### config.mk
export PLATFORM = asap7
export DESIGN_NAME = crc5_check_flat
export DESIGN_NICKNAME = d
export VERILOG_FILES = /design/src/rtl/usb_crc_pkg.sv /design/src/rtl/crc5_check_if.sv /design/src/rtl/crc5_lfsr.sv /design/src/rtl/crc5_check.sv /design/src/flat_wrapper.sv
export SDC_FILE = /design/constraint.sdc
export NUM_CORES = 1
export LEC_CHECK = 0
export ABC_AREA = 0
export BUFFER_PORTS_ARGS = -buffer_cell BUFx2_ASAP7_75t_R
export CORE_MARGIN = 2.5
export CORE_UTILIZATION = 50
export CORNER = WC
export CTS_BUF_LIST = BUFx8_ASAP7_75t_R
export CTS_CLUSTER_DIAMETER = 50
export DETAILED_ROUTE_END_ITERATION = 8
export HOLD_SLACK_MARGIN = 6.0
export PLACE_DENSITY = 0.74
export SYNTH_ARGS = -nofsm -noshare
export SYNTH_HDL_FRONTEND = slang
export SYNTH_SLANG_ARGS = --single-unit
### constraint.sdc
# times in ps, capacitances in fF
create_clock -name clk -period 1160 [get_ports clk]
set_input_delay 232 -clock clk [delete_from_list [all_inputs] [get_ports clk]]
set_output_delay 232 -clock clk [all_outputs]
set_load 1 [all_outputs]
### src/rtl/usb_crc_pkg.sv
// rtl/usb_crc_pkg.sv - USB CRC5 constants, checker state type and LFSR step
package usb_crc_pkg;

  localparam logic [4:0] CRC5_POLY     = 5'b00101;
  localparam logic [4:0] CRC5_PRESET   = 5'b11111;
  localparam logic [4:0] CRC5_RESIDUAL = 5'b01100;

  typedef enum logic [1:0] {IDLE, PAYLOAD, CHECK, DONE} crc5_state_t;

  // One serial step of x^5+x^2+1, MSB-out feedback
  function automatic logic [4:0] crc5_step(input logic [4:0] q, input logic b);
    logic fb;
    fb = q[4] ^ b;
    return {q[3:0], 1'b0} ^ ({5{fb}} & CRC5_POLY);
  endfunction

endpackage

### src/rtl/crc5_check_if.sv
// rtl/crc5_check_if.sv - bit stream and status bundle for crc5_check; err_cnt exists with CRC5_ERR_CNT_EN
interface crc5_check_if #(
  parameter int DATA_BITS = 11
`ifdef CRC5_ERR_CNT_EN
  , parameter int ERR_CNT_W = 8
`endif
);

  logic                 crc5_start;
  logic                 bit_valid;
  logic                 s_in;
  logic                 abort;
  logic                 crc5_rec;
  logic [DATA_BITS-1:0] payload;
  logic                 crc5_busy;
  logic                 crc5_done;
  logic                 crc5_ok;
  logic                 crc5_err;
`ifdef CRC5_ERR_CNT_EN
  logic [ERR_CNT_W-1:0] err_cnt;
`endif

  modport master (
    output crc5_start, bit_valid, s_in, abort, crc5_rec,
    input  payload, crc5_busy, crc5_done, crc5_ok, crc5_err
`ifdef CRC5_ERR_CNT_EN
    , input err_cnt
`endif
  );

  modport slave (
    input  crc5_start, bit_valid, s_in, abort, crc5_rec,
    output payload, crc5_busy, crc5_done, crc5_ok, crc5_err
`ifdef CRC5_ERR_CNT_EN
    , output err_cnt
`endif
  );

endinterface

### src/rtl/crc5_lfsr.sv
// rtl/crc5_lfsr.sv - USB CRC5 shift register with synchronous preset and shift enable
module crc5_lfsr
  import usb_crc_pkg::*;
(
  input  logic       clk,
  input  logic       rst,
  input  logic       preset,
  input  logic       shift,
  input  logic       bit_in,
  output logic [4:0] q
);

  always_ff @(posedge clk or posedge rst) begin
    if (rst) begin
      q <= CRC5_PRESET;
    end else if (preset) begin
      q <= CRC5_PRESET;
    end else if (shift) begin
      q <= crc5_step(q, bit_in);
    end
  end

endmodule

### src/rtl/crc5_check.sv
// rtl/crc5_check.sv - USB CRC5 receive checker; CRC5_ERR_CNT_EN adds a saturating error counter
module crc5_check
  import usb_crc_pkg::*;
#(
  parameter int DATA_BITS = 11
`ifdef CRC5_ERR_CNT_EN
  , parameter int ERR_CNT_W = 8
`endif
) (
  input logic         clk,
  input logic         rst,
  crc5_check_if.slave bus
);

  localparam int            CW        = $clog2(DATA_BITS > 5 ? DATA_BITS : 5);
  localparam logic [CW-1:0] LAST_DATA = CW'(DATA_BITS - 1);
  localparam logic [CW-1:0] LAST_CRC  = CW'(4);

  crc5_state_t          state, state_n;
  logic [CW-1:0]        count;
  logic [DATA_BITS-1:0] payload_r;
  logic [4:0]           q;
  logic                 preset, shift, capture, cnt_clr, cnt_inc, done_entry;
  logic                 match, ok_r, err_r;

  crc5_lfsr u_lfsr (
    .clk    (clk),
    .rst    (rst),
    .preset (preset),
    .shift  (shift),
    .bit_in (bus.s_in),
    .q      (q)
  );

  // Judged on the value the LFSR takes with the last CRC bit, so status lands with done
  assign match = (crc5_step(q, bus.s_in) == CRC5_RESIDUAL);

  always_ff @(posedge clk or posedge rst) begin
    if (rst) state <= IDLE;
    else     state <= state_n;
  end

  always_comb begin
    state_n    = state;
    preset     = 1'b0;
    shift      = 1'b0;
    capture    = 1'b0;
    cnt_clr    = 1'b0;
    cnt_inc    = 1'b0;
    done_entry = 1'b0;
    case (state)
      IDLE: begin
        if (bus.crc5_start) begin
          state_n = PAYLOAD;
          preset  = 1'b1;
          cnt_clr = 1'b1;
        end
      end
      PAYLOAD: begin
        if (bus.crc5_start) begin
          preset  = 1'b1;
          cnt_clr = 1'b1;
        end else if (bus.abort) begin
          state_n = IDLE;
        end else if (bus.bit_valid) begin
          shift   = 1'b1;
          capture = 1'b1;
          if (count == LAST_DATA) begin
            state_n = CHECK;
            cnt_clr = 1'b1;
          end else begin
            cnt_inc = 1'b1;
          end
        end
      end
      CHECK: begin
        if (bus.crc5_start) begin
          state_n = PAYLOAD;
          preset  = 1'b1;
          cnt_clr = 1'b1;
        end else if (bus.abort) begin
          state_n = IDLE;
        end else if (bus.bit_valid) begin
          shift = 1'b1;
          if (count == LAST_CRC) begin
            state_n    = DONE;
            cnt_clr    = 1'b1;
            done_entry = 1'b1;
          end else begin
            cnt_inc = 1'b1;
          end
        end
      end
      DONE: begin
        // A start is only honoured together with the acknowledge
        if (bus.crc5_rec) begin
          if (bus.crc5_start) begin
            state_n = PAYLOAD;
            preset  = 1'b1;
            cnt_clr = 1'b1;
          end else begin
            state_n = IDLE;
          end
        end
      end
      default: state_n = IDLE;
    endcase
  end

  always_ff @(posedge clk or posedge rst) begin
    if (rst) begin
      count     <= '0;
      payload_r <= '0;
      ok_r      <= 1'b0;
      err_r     <= 1'b0;
    end else begin
      if (cnt_clr)      count <= '0;
      else if (cnt_inc) count <= count + CW'(1);
      if (capture) payload_r[count] <= bus.s_in;
      if (done_entry) begin
        ok_r  <= match;
        err_r <= ~match;
      end else if (state_n != DONE) begin
        ok_r  <= 1'b0;
        err_r <= 1'b0;
      end
    end
  end

`ifdef CRC5_ERR_CNT_EN
  logic [ERR_CNT_W-1:0] err_cnt_r;

  always_ff @(posedge clk or posedge rst) begin
    if (rst) begin
      err_cnt_r <= '0;
    end else if (done_entry && !match && (err_cnt_r != '1)) begin
      err_cnt_r <= err_cnt_r + ERR_CNT_W'(1);
    end
  end

  assign bus.err_cnt = err_cnt_r;
`endif

  assign bus.payload   = payload_r;
  assign bus.crc5_busy = (state == PAYLOAD) || (state == CHECK);
  assign bus.crc5_done = (state == DONE);
  assign bus.crc5_ok   = ok_r;
  assign bus.crc5_err  = err_r;

endmodule

### src/flat_wrapper.sv
// flat-port wrapper written by rule: the top's interface ports become plain ports
module crc5_check_flat import usb_crc_pkg::*;
#(
  parameter int DATA_BITS = 11

)
  (clk, rst, bus_crc5_start, bus_bit_valid, bus_s_in, bus_abort, bus_crc5_rec, bus_payload, bus_crc5_busy, bus_crc5_done, bus_crc5_ok, bus_crc5_err);
  crc5_check_if #(.DATA_BITS(DATA_BITS)) bus_i ();
  input logic clk;
  input logic rst;
  input wire logic [$bits(bus_i.crc5_start)-1:0] bus_crc5_start;
  input wire logic [$bits(bus_i.bit_valid)-1:0] bus_bit_valid;
  input wire logic [$bits(bus_i.s_in)-1:0] bus_s_in;
  input wire logic [$bits(bus_i.abort)-1:0] bus_abort;
  input wire logic [$bits(bus_i.crc5_rec)-1:0] bus_crc5_rec;
  output wire logic [$bits(bus_i.payload)-1:0] bus_payload;
  output wire logic [$bits(bus_i.crc5_busy)-1:0] bus_crc5_busy;
  output wire logic [$bits(bus_i.crc5_done)-1:0] bus_crc5_done;
  output wire logic [$bits(bus_i.crc5_ok)-1:0] bus_crc5_ok;
  output wire logic [$bits(bus_i.crc5_err)-1:0] bus_crc5_err;
  assign bus_i.crc5_start = bus_crc5_start;
  assign bus_i.bit_valid = bus_bit_valid;
  assign bus_i.s_in = bus_s_in;
  assign bus_i.abort = bus_abort;
  assign bus_i.crc5_rec = bus_crc5_rec;
  assign bus_payload = bus_i.payload;
  assign bus_crc5_busy = bus_i.crc5_busy;
  assign bus_crc5_done = bus_i.crc5_done;
  assign bus_crc5_ok = bus_i.crc5_ok;
  assign bus_crc5_err = bus_i.crc5_err;
  crc5_check #(.DATA_BITS(DATA_BITS)) u_core (.clk(clk), .rst(rst), .bus(bus_i));
endmodule
==> run_results.csv, run 1 <==
group,metric,value,unit
status,status,"complete, no violations",
pwr,p_per_area,1560,nW/um^2
critical_path,crit_required,928,ps
finish,drive_above_1_share,0.278,
floorplanning,die_w,11.4,um
placement,place.gp.congestion,0.500,
logic_synthesis,yosys-top-cells-count,"INVx1 (25), DFFASRHQNx1 (24), NAND2x1 (16), OR3x1 (15), NOR2x1 (11)",
flow_run,cap_violations,0,
clock_tree,ctsResizeCount,0,
clock_tree,cts.clk_slew.worst_paths,25,ps
logic_synthesis,ys.flop_type,"DFFASRHQNx1",
pwr,p_total,0.0382,mW
finish,n_antenna_cell,0,
critical_path,worstPathArrival,321,ps
logic_synthesis,synth_seq_area_share,0.438,
timing,timing.final.max_slew_violations,0,
critical_path,r2r-start,"u_core.state[1]$_DFF_PP0_",
pwr,power.net_switching,0.0102,mW
min_path,whs_path_depth,2,
min_path,min-delay-start,"u_core.bus.crc5_err$_DFFE_PP0P_",
pwr,p_comb_frac,0.175,
finish,nets,202,
placement,placed_cells,236,
global_route,grt_max_degree,25,
pwr,internal_power,0.0278,mW
timing,final_hold_viol_count,0,
clock_tree,cts-root-buf,"BUFx8",
routing,antenna_left,0,
floorplanning,fp.dieH,11.4,um
pwr,p_leak,240,nW
floorplanning,num_io_pins,22,
min_path,min_to,"u_core.bus.crc5_err$_DFFE_PP0P_",
global_route,grt_usage,0.0352,
pwr,switching_share,0.266,
global_route,overflow,0,
logic_synthesis,ys_warn_count,1,
clock_tree,hold_buffers,0,
logic_synthesis,synth_cell_types,26,
floorplanning,rows,23,
routing,totalWireLength,381,um
timing,rsz0062_at_grt,"false",
pwr,power_frac_seq,0.434,
placement,io_buffers,21,
critical_path,rrSetupSlack,724,ps
critical_path,reg2regPathDepth,5,
logic_synthesis,synth_top_area_frac,0.438,
timing,clock.fmax,1.81,GHz
pwr,vdd_drop_max,0.676,mV
logic_synthesis,yosys-top-cells-area,"DFFASRHQNx1 (44%), NAND2x1 (6.7%), OR3x1 (6.3%)",
clock_tree,clkLatencyLatePin,65,ps
logic_synthesis,ys_ff_latch,24,
clock_tree,cts_setup_buffers,0,
timing,fin_crit,553,ps
clock_tree,htree_num_levels,1,
pwr,p_clk_frac,0.392,
min_path,hold_class,"register to register",
global_route,grt_first_pass_wirelength,623,um
routing,via_count,1423,
floorplanning,start_util,0.525,
timing,fin_crit_sh,0.477,
routing,wl_per_cell,1.59,um
logic_synthesis,synth_area_leader_cell,"DFFASRHQNx1",
logic_synthesis,post-synth-top-count-cell,"INVx1",
critical_path,reg2reg_to,"u_core.count[3]$_DFFE_PP0P_",
floorplanning,core,39.6,um^2
logic_synthesis,syn_inst,155,
timing,fin_tns_setup,0,ps
timing,finClkSkew,2.95,ps
critical_path,critPathLaunchType,"register",
finish,area_growth,17.4,%
logic_synthesis,async_flop_share,1.00,
routing,viasPerCell,5.93,
clock_tree,ctsLongestPathBuffers,2,
critical_path,worst-setup-path-type,"register to primary output",
critical_path,cp-end-kind,"primary output",
timing,hold_slack,101,ps
routing,route.detailed.drc,0,
logic_synthesis,syn_area,20.8,um^2
clock_tree,cts_sinks,24,
routing,firstDrtPassIters,2,
routing,drtIter0Drc,27,
placement,dp_hpwl,307,um
finish,num-fill-cells,224,
clock_tree,cts_made_buffers,3,
timing,tightestPinTransition,169,ps
floorplanning,die_area,131,um^2
logic_synthesis,syn_avg_cell_area,0.134,um^2
clock_tree,cts_tree,"built",
timing,slew_headroom,0.470,
global_route,grt_pass1_vias,1312,
finish,instances_no_fill,240,
critical_path,worstPathMaxFanout,7,
timing,finalSetupViolations,0,
-- placed cells by master (no fill, tap or decap) --
cell	netlist	layout
XNOR2x2	3	3
BUFx2	5	22
AO221x2	2	2
AND4x1	7	7
OR3x1	15	15
OA21x2	10	10
NAND2x1	16	16
INVx1	25	25
AND2x2	4	4
OR4x2	5	5
AND2x4	1	1
DFFASRHQNx1	24	24
TIEHIx1	1	24
AO32x1	2	2
OR2x2	1	1
OAI21x1	3	3
XNOR2x1	1	1
OR4x1	1	1
NOR2x1	11	11
AO21x1	5	5
BUFx8	0	4
INVx3	1	1
AOI221x1	1	1
OR5x2	1	1
AND3x1	5	5
-- routing by layer --
layer  global-route usage  wire [um]  share of wire  vias up
M4                 0.0206         48           0.13       12
M1                      -          -              -      561
M3                 0.0682        182           0.48       75
M7                      0          0              0        -
M5                 0.0116         13          0.034        0
M6                      0          0              0        0
M2                 0.0715        137           0.36      775
-- worst max-delay path, stage by stage (launching register included) --
cell and delay (ps):
DFFASRHQNx1 137, XNOR2x1 59, INVx1 25, BUFx2 34
-- how the worst max path moves through the flow --
stage	from	slack (ps)	end	depth (start not counted)
floorplan	bus_crc5_start	626	u_core.bus.payload[3]$_DFFE_PP0P_	6
CTS	u_core.state[1]$_DFF_PP0_	607	bus_crc5_busy	3
global route	u_core.state[1]$_DFF_PP0_	595	bus_crc5_busy	3
finish	u_core.state[1]$_DFF_PP0_	607	bus_crc5_busy	3
global placement	bus_bit_valid	598	u_core.bus.payload[3]$_DFFE_PP0P_	6
detailed placement	bus_bit_valid	591	u_core.bus.payload[3]$_DFFE_PP0P_	6
-- area by class of cell --
class,instances,area [um^2],area share
multi-input cells,94,9.45,0.387
flip-flops and latches,24,9.10,0.373
repair buffers,22,1.60,0.0657
well taps,46,1.34,0.0550
inverters,26,1.17,0.0478
tie cells,24,1.05,0.0430
clock buffers,4,0.700,0.0287
-- power by group through the flow --
| stage | registers, mW | logic [mW] | clock network (mW) |
|---|---|---|---|
| global placement | 0.0169 | 0.00667 | 0 |
| CTS | 0.0166 | 0.00679 | 0.0151 |
| floorplan | 0.0166 | 0.00543 | 0 |
| detailed placement | 0.0169 | 0.00678 | 0 |
| global route | 0.0166 | 0.00717 | 0.0158 |
| finish | 0.0166 | 0.00668 | 0.0149 |
-- sequential cells by signal (all words and copies together), names as in the netlist --
signal,count
u_core.bus.payload,11
u_core.u_lfsr.q,5
u_core.bus.crc5_err,1
u_core.count,4
u_core.state,2
u_core.bus.crc5_ok,1
-- through the flow --
step	setup WS, ps	cell area, um^2	util
final	607	24.4	0.617
after global routing	595	24.4	0.617
after CTS	607	24.4	0.617
after detailed placement	591	23.7	0.599
after global placement	598	23.7	0.599
after floorplan	626	21.8	-
-- cells by family after synthesis --
logic type	after synthesis	synth area share
AOI/OAI and AO/OA	23	0.123
xor gates and xnor gates	4	0.0316
buffers and inverters	36	0.106
DFF	24	0.438
other	1	0.00210
and+or+nand+nor	67	0.299
Note: power is estimated with default switching activity, not from simulation.
==> run 2, diff against run 1 <==
clock period = 565 ps   (was 1160 ps; I/O delays follow)
==> run 2 against run 1 <==
Against the previous run: wire length up 4.5%; clock power grew 70%; sequential share of layout area is 0.27 points higher; combinational power is 100% higher; largest power group unchanged; hold slack lost 28 ps; global-route usage up 0.13 points; critical endpoint is now u_core.count[3]$_DFFE_PP0P_; final cell count shrank 0.42%; clock skew is 1.1 ps higher; critical path depth up 2; total power is 91% higher.
==> run_results.csv, run 2 (same netlist as run 1, synthesis figures left out) <==
group,metric,value,unit
floorplanning,start_util,0.525,
clock_tree,htree_num_levels,1,
clock_tree,clkLatencyLatePin,65,ps
timing,fin_crit,435,ps
critical_path,slowest_delay,140,ps
finish,mostFrequentLayoutCell,"INVx1",
finish,n_antenna_cell,0,
status,status,"complete, no violations",
timing,clock.fmax,2.30,GHz
global_route,grt_max_degree,18,
flow_run,cap_violations,0,
routing,totalWireLength,398,um
timing,setup_ws,130,ps
clock_tree,hold_buffers,0,
placement,dp_slack,115,ps
global_route,grt_pass1_vias,1370,
critical_path,worstPathArrival,474,ps
placement,placed_cells,236,
finish,largest_reg_flops,11,
critical_path,crit_chain,"XNOR2x1, OR4x2, AO21x1, XNOR2x2, AND2x2",
pwr,vdd_drop_max,1.22,mV
routing,viasPerCell,5.98,
clock_tree,cts_sinks,24,
clock_tree,ctsLongestPathBuffers,2,
placement,post_dp_cell_area,23.7,um^2
routing,dr_wl_m4,39,um
floorplanning,core,39.6,um^2
timing,finalSetupViolations,0,
placement,dp_hpwl,316,um
routing,wl_m2,144,um
routing,wl_per_cell,1.67,um
pwr,p_leak,237,nW
clock_tree,cts_made_buffers,3,
routing,m3WireLength,203,um
global_route,grt_first_pass_wirelength,649,um
timing,final_hold_viol_count,0,
min_path,hold_class,"input port to async pin",
routing,route.detailed.drc,0,
finish,drive_above_1_share,0.275,
timing,tightestPinTransition,126,ps
placement,place.gp.congestion,0.481,
clock_tree,cts_setup_buffers,0,
finish,final_cell_mix,"INVx1 (25), DFFASRHQNx1 (24), TIEHIx1 (24), BUFx2 (22), NAND2x1 (16)",
finish,fin_area,24.2,um^2
critical_path,critPathLaunchType,"register",
routing,drtIter0Drc,11,
clock_tree,cts-root-buf,"BUFx8",
floorplanning,num_io_pins,22,
finish,num-fill-cells,220,
finish,instances_no_fill,239,
critical_path,worst-setup-path-type,"register to register",
clock_tree,cts_tree,"built",
critical_path,crit_required,604,ps
routing,antenna_left,0,
floorplanning,die_area,131,um^2
global_route,grt_usage,0.0365,
placement,io_buffers,21,
timing,finClkSkew,4.01,ps
finish,nets,202,
routing,via_count,1429,
floorplanning,fp.dieH,11.4,um
floorplanning,rows,23,
clock_tree,ctsResizeCount,0,
timing,rsz0062_at_grt,"false",
critical_path,cp-end-kind,"register",
routing,firstDrtPassIters,3,
timing,slew_headroom,0.605,
pwr,p_per_area,3010,nW/um^2
timing,fin_crit_sh,0.769,
timing,timing.final.max_slew_violations,0,
critical_path,worstPathMaxFanout,7,
clock_tree,cts.clk_slew.worst_paths,25,ps
critical_path,slowest_stage,"DFFASRHQNx1",
timing,fin_tns_setup,0,ps
finish,area_growth,16.6,%
floorplanning,die_w,11.4,um
global_route,overflow,0,
## run 2: cell type report
type / instances / area [um^2] / area share
Multi-Input combinational cell: 94 / 9.45 / 0.390
Sequential cell: 24 / 9.10 / 0.375
Timing Repair Buffer: 22 / 1.60 / 0.0662
Tap cell: 46 / 1.34 / 0.0554
Inverter: 26 / 1.17 / 0.0481
Tie cell: 24 / 1.05 / 0.0433
Clock buffer: 3 / 0.525 / 0.0217
## run 2: metrics by stage
step | utilization | hold slack (ps) | total power, mW
floorplan | - | 99.5 | 0.0450
global placement | 0.599 | 101 | 0.0481
detailed placement | 0.599 | 101 | 0.0484
CTS | 0.612 | 73.4 | 0.0737
global route | 0.612 | 75.9 | 0.0758
finish | 0.612 | 73.2 | 0.0730
## run 2: per-layer routing
| metal | track usage | part of all wire |
|---|---|---|
| M7 | 0 | 0 |
| M5 | 0.0101 | 0.028 |
| M4 | 0.0200 | 0.098 |
| M2 | 0.0707 | 0.36 |
| M6 | 0 | 0 |
| M3 | 0.0762 | 0.51 |
## run 2: path summary, 6_finish.rpt
check                                           startpoint                                 to  slack [ps]  cells past startpoint
setup / recovery                 u_core.state[1]$_DFF_PP0_        u_core.count[3]$_DFFE_PP0P_         130                      5
max in group asynchronous                              rst  u_core.bus.payload[4]$_DFFE_PP0P_         363                      3
min in group clk                              bus_crc5_rec          u_core.state[1]$_DFF_PP0_          87                      3
setup reg to reg                 u_core.state[1]$_DFF_PP0_        u_core.count[3]$_DFFE_PP0P_         130                      5
hold reg to reg            u_core.bus.crc5_err$_DFFE_PP0P_    u_core.bus.crc5_err$_DFFE_PP0P_         103                      2
hold / removal                                         rst     u_core.bus.crc5_ok$_DFFE_PP0P_          73                      2
## run 2: critical path, delay by kind of cell, from the launching register on
kind,cells,cell delay (ps)
XOR/XNOR,2,97
AND/OR/NAND/NOR,2,124
flip-flops,1,140
AO/OA/AOI/OAI,1,46
## run 2: power by group
part / internal (mW) / switching, mW
Clock: 0.0142 / 0.0112
Sequential: 0.0323 / 0.00160
Combinational: 0.00592 / 0.00753
==> run 3, diff against run 2 <==
clock period = 425 ps   (was 565 ps; I/O delays follow)
==> run 3 against run 2 <==
Against the previous run: clock power grew 35%; largest cell class unchanged; core utilization rose by 2.2 points; highest routed layer unchanged; hold slack worse by 14 ps; largest power group unchanged; via count increased by 5.3%; sequential power increased by 31%; final cell count is 5.0% higher; clock-buffer cell count unchanged; maximum frequency grew 5.4%.
==> run_results.csv, run 3 (same netlist as run 1, synthesis figures left out) <==
group,metric,value,unit
finish,final_cell_mix,"BUFx2 (33), INVx1 (25), DFFASRHQNx1 (24), TIEHIx1 (24), NAND2x1 (16)",
clock_tree,cts-root-buf,"BUFx8",
pwr,vdd_drop_max,1.56,mV
timing,finalSetupViolations,0,
floorplanning,die_w,11.4,um
finish,nets,214,
timing,fin_tns_setup,0,ps
placement,dp_hpwl,327,um
finish,mostFrequentLayoutCell,"BUFx2",
timing,final_hold_viol_count,0,
global_route,grt_max_degree,13,
placement,placed_cells,247,
floorplanning,num_io_pins,22,
placement,place.gp.congestion,0.482,
placement,io_buffers,21,
finish,register_area,9.10,um^2
critical_path,worstPathMaxFanout,8,
critical_path,worst-setup-path-type,"register to register",
finish,instances_no_fill,251,
finish,drive_above_1_share,0.317,
flow_run,cap_violations,0,
floorplanning,fp.dieH,11.4,um
timing,tightestPinTransition,170,ps
critical_path,crit_required,461,ps
global_route,overflow,0,
floorplanning,die_area,131,um^2
critical_path,cp-end-kind,"register",
critical_path,critPathTopFamily,"simple AND/OR/NAND/NOR gates",
pwr,power_frac_seq,0.451,
finish,num-fill-cells,215,
timing,hold_slack,59.3,ps
floorplanning,rows,23,
finish,multi_input_area,9.45,um^2
critical_path,rrSetupSlack,12,ps
routing,firstDrtPassIters,3,
routing,wl_per_cell,1.57,um
clock_tree,clkLatencyLatePin,64,ps
finish,largest_reg_flops,11,
clock_tree,cts_made_buffers,3,
finish,post-route-util,0.635,
pwr,switching_share,0.283,
routing,totalWireLength,394,um
critical_path,crit_chain,"OR5x2, OR3x1, OAI21x1, AND2x4",
min_path,hold_class,"input port to async pin",
critical_path,slowest_delay,123,ps
pwr,p_leak,254,nW
pwr,power.net_switching,0.0279,mW
routing,antenna_left,0,
global_route,grt_usage,0.0365,
clock_tree,cts_tree,"built",
global_route,grt_pass1_vias,1391,
pwr,p_clk_frac,0.349,
routing,drtIter0Drc,45,
routing,via_count,1505,
finish,n_antenna_cell,0,
pwr,p_comb_frac,0.200,
timing,rsz0062_at_grt,"false",
placement,post_dp_cell_area,24.5,um^2
timing,fin_crit_sh,0.971,
floorplanning,core,39.6,um^2
timing,slew_headroom,0.469,
routing,route.detailed.drc,0,
clock_tree,htree_num_levels,1,
critical_path,worstPathArrival,449,ps
pwr,internal_power,0.0705,mW
finish,fin_area,25.1,um^2
clock_tree,cts.clk_slew.worst_paths,24,ps
timing,timing.final.max_slew_violations,0,
clock_tree,ctsLongestPathBuffers,2,
timing,fin_crit,413,ps
status,status,"complete, no violations",
routing,viasPerCell,6.00,
clock_tree,ctsResizeCount,0,
critical_path,critical_path_buf_inv_count,0,
critical_path,slowest_stage,"DFFASRHQNx1",
timing,clock.fmax,2.42,GHz
floorplanning,start_util,0.525,
finish,area_growth,20.8,%
critical_path,critPathLaunchType,"register",
clock_tree,cts_sinks,24,
global_route,grt_first_pass_wirelength,648,um
pwr,p_per_area,3930,nW/um^2
timing,finClkSkew,2.60,ps
-- run 3: path summary, 6_finish.rpt --
check                                           startpoint                           endpoint  depth (start not counted)
max                              u_core.state[0]$_DFF_PP0_  u_core.bus.payload[3]$_DFFE_PP0P_                          4
min in group clk                              bus_crc5_rec          u_core.state[1]$_DFF_PP0_                          3
min reg2reg                u_core.bus.crc5_err$_DFFE_PP0P_    u_core.bus.crc5_err$_DFFE_PP0P_                          2
max reg2reg                      u_core.state[0]$_DFF_PP0_  u_core.bus.payload[3]$_DFFE_PP0P_                          4
min                                                    rst          u_core.state[1]$_DFF_PP0_                          2
max in group asynchronous                              rst  u_core.bus.payload[9]$_DFFE_PP0P_                          3
-- run 3: area by class of cell --
| cell class | count | area share |
|---|---|---|
| Clock buffer | 3 | 0.0209 |
| Inverter | 26 | 0.0464 |
| Multi-Input combinational cell | 94 | 0.376 |
| Sequential cell | 24 | 0.362 |
| Tap cell | 46 | 0.0534 |
| Tie cell | 24 | 0.0418 |
| Timing Repair Buffer | 34 | 0.0992 |
-- run 3: through the flow --
step | setup WS [ps] | total power [mW]
2_1_floorplan | 12.1 | 0.0598
3_3_place_gp | 15.9 | 0.0650
3_5_place_dp | 7.89 | 0.0654
4_1_cts | 7.38 | 0.0990
5_1_grt | 3.87 | 0.102
6_report | 12.5 | 0.0986
-- run 3: what timing repair did --
action / 4_1_cts / 5_1_grt
hold buffers: 0 / 0
setup endpoints to repair: 0 / 3
setup buffers: 0 / 1
-- run 3: routing by layer --
metal,routed length (um),vias up,GRT usage
M1,-,584,-
M2,139,833,0.0716
M3,201,76,0.0757
M4,43,12,0.0227
M5,9,0,0.00671
M6,0,0,0
M7,0,-,0
-- run 3: power by group through the flow --
| stage | clock (mW) | combinational, mW | sequential (mW) |
|---|---|---|---|
| after floorplan | 0 | 0.0145 | 0.0452 |
| after global placement | 0 | 0.0196 | 0.0454 |
| after detailed placement | 0 | 0.0200 | 0.0454 |
| after CTS | 0.0345 | 0.0201 | 0.0445 |
| after global routing | 0.0365 | 0.0211 | 0.0446 |
| final | 0.0344 | 0.0198 | 0.0444 |
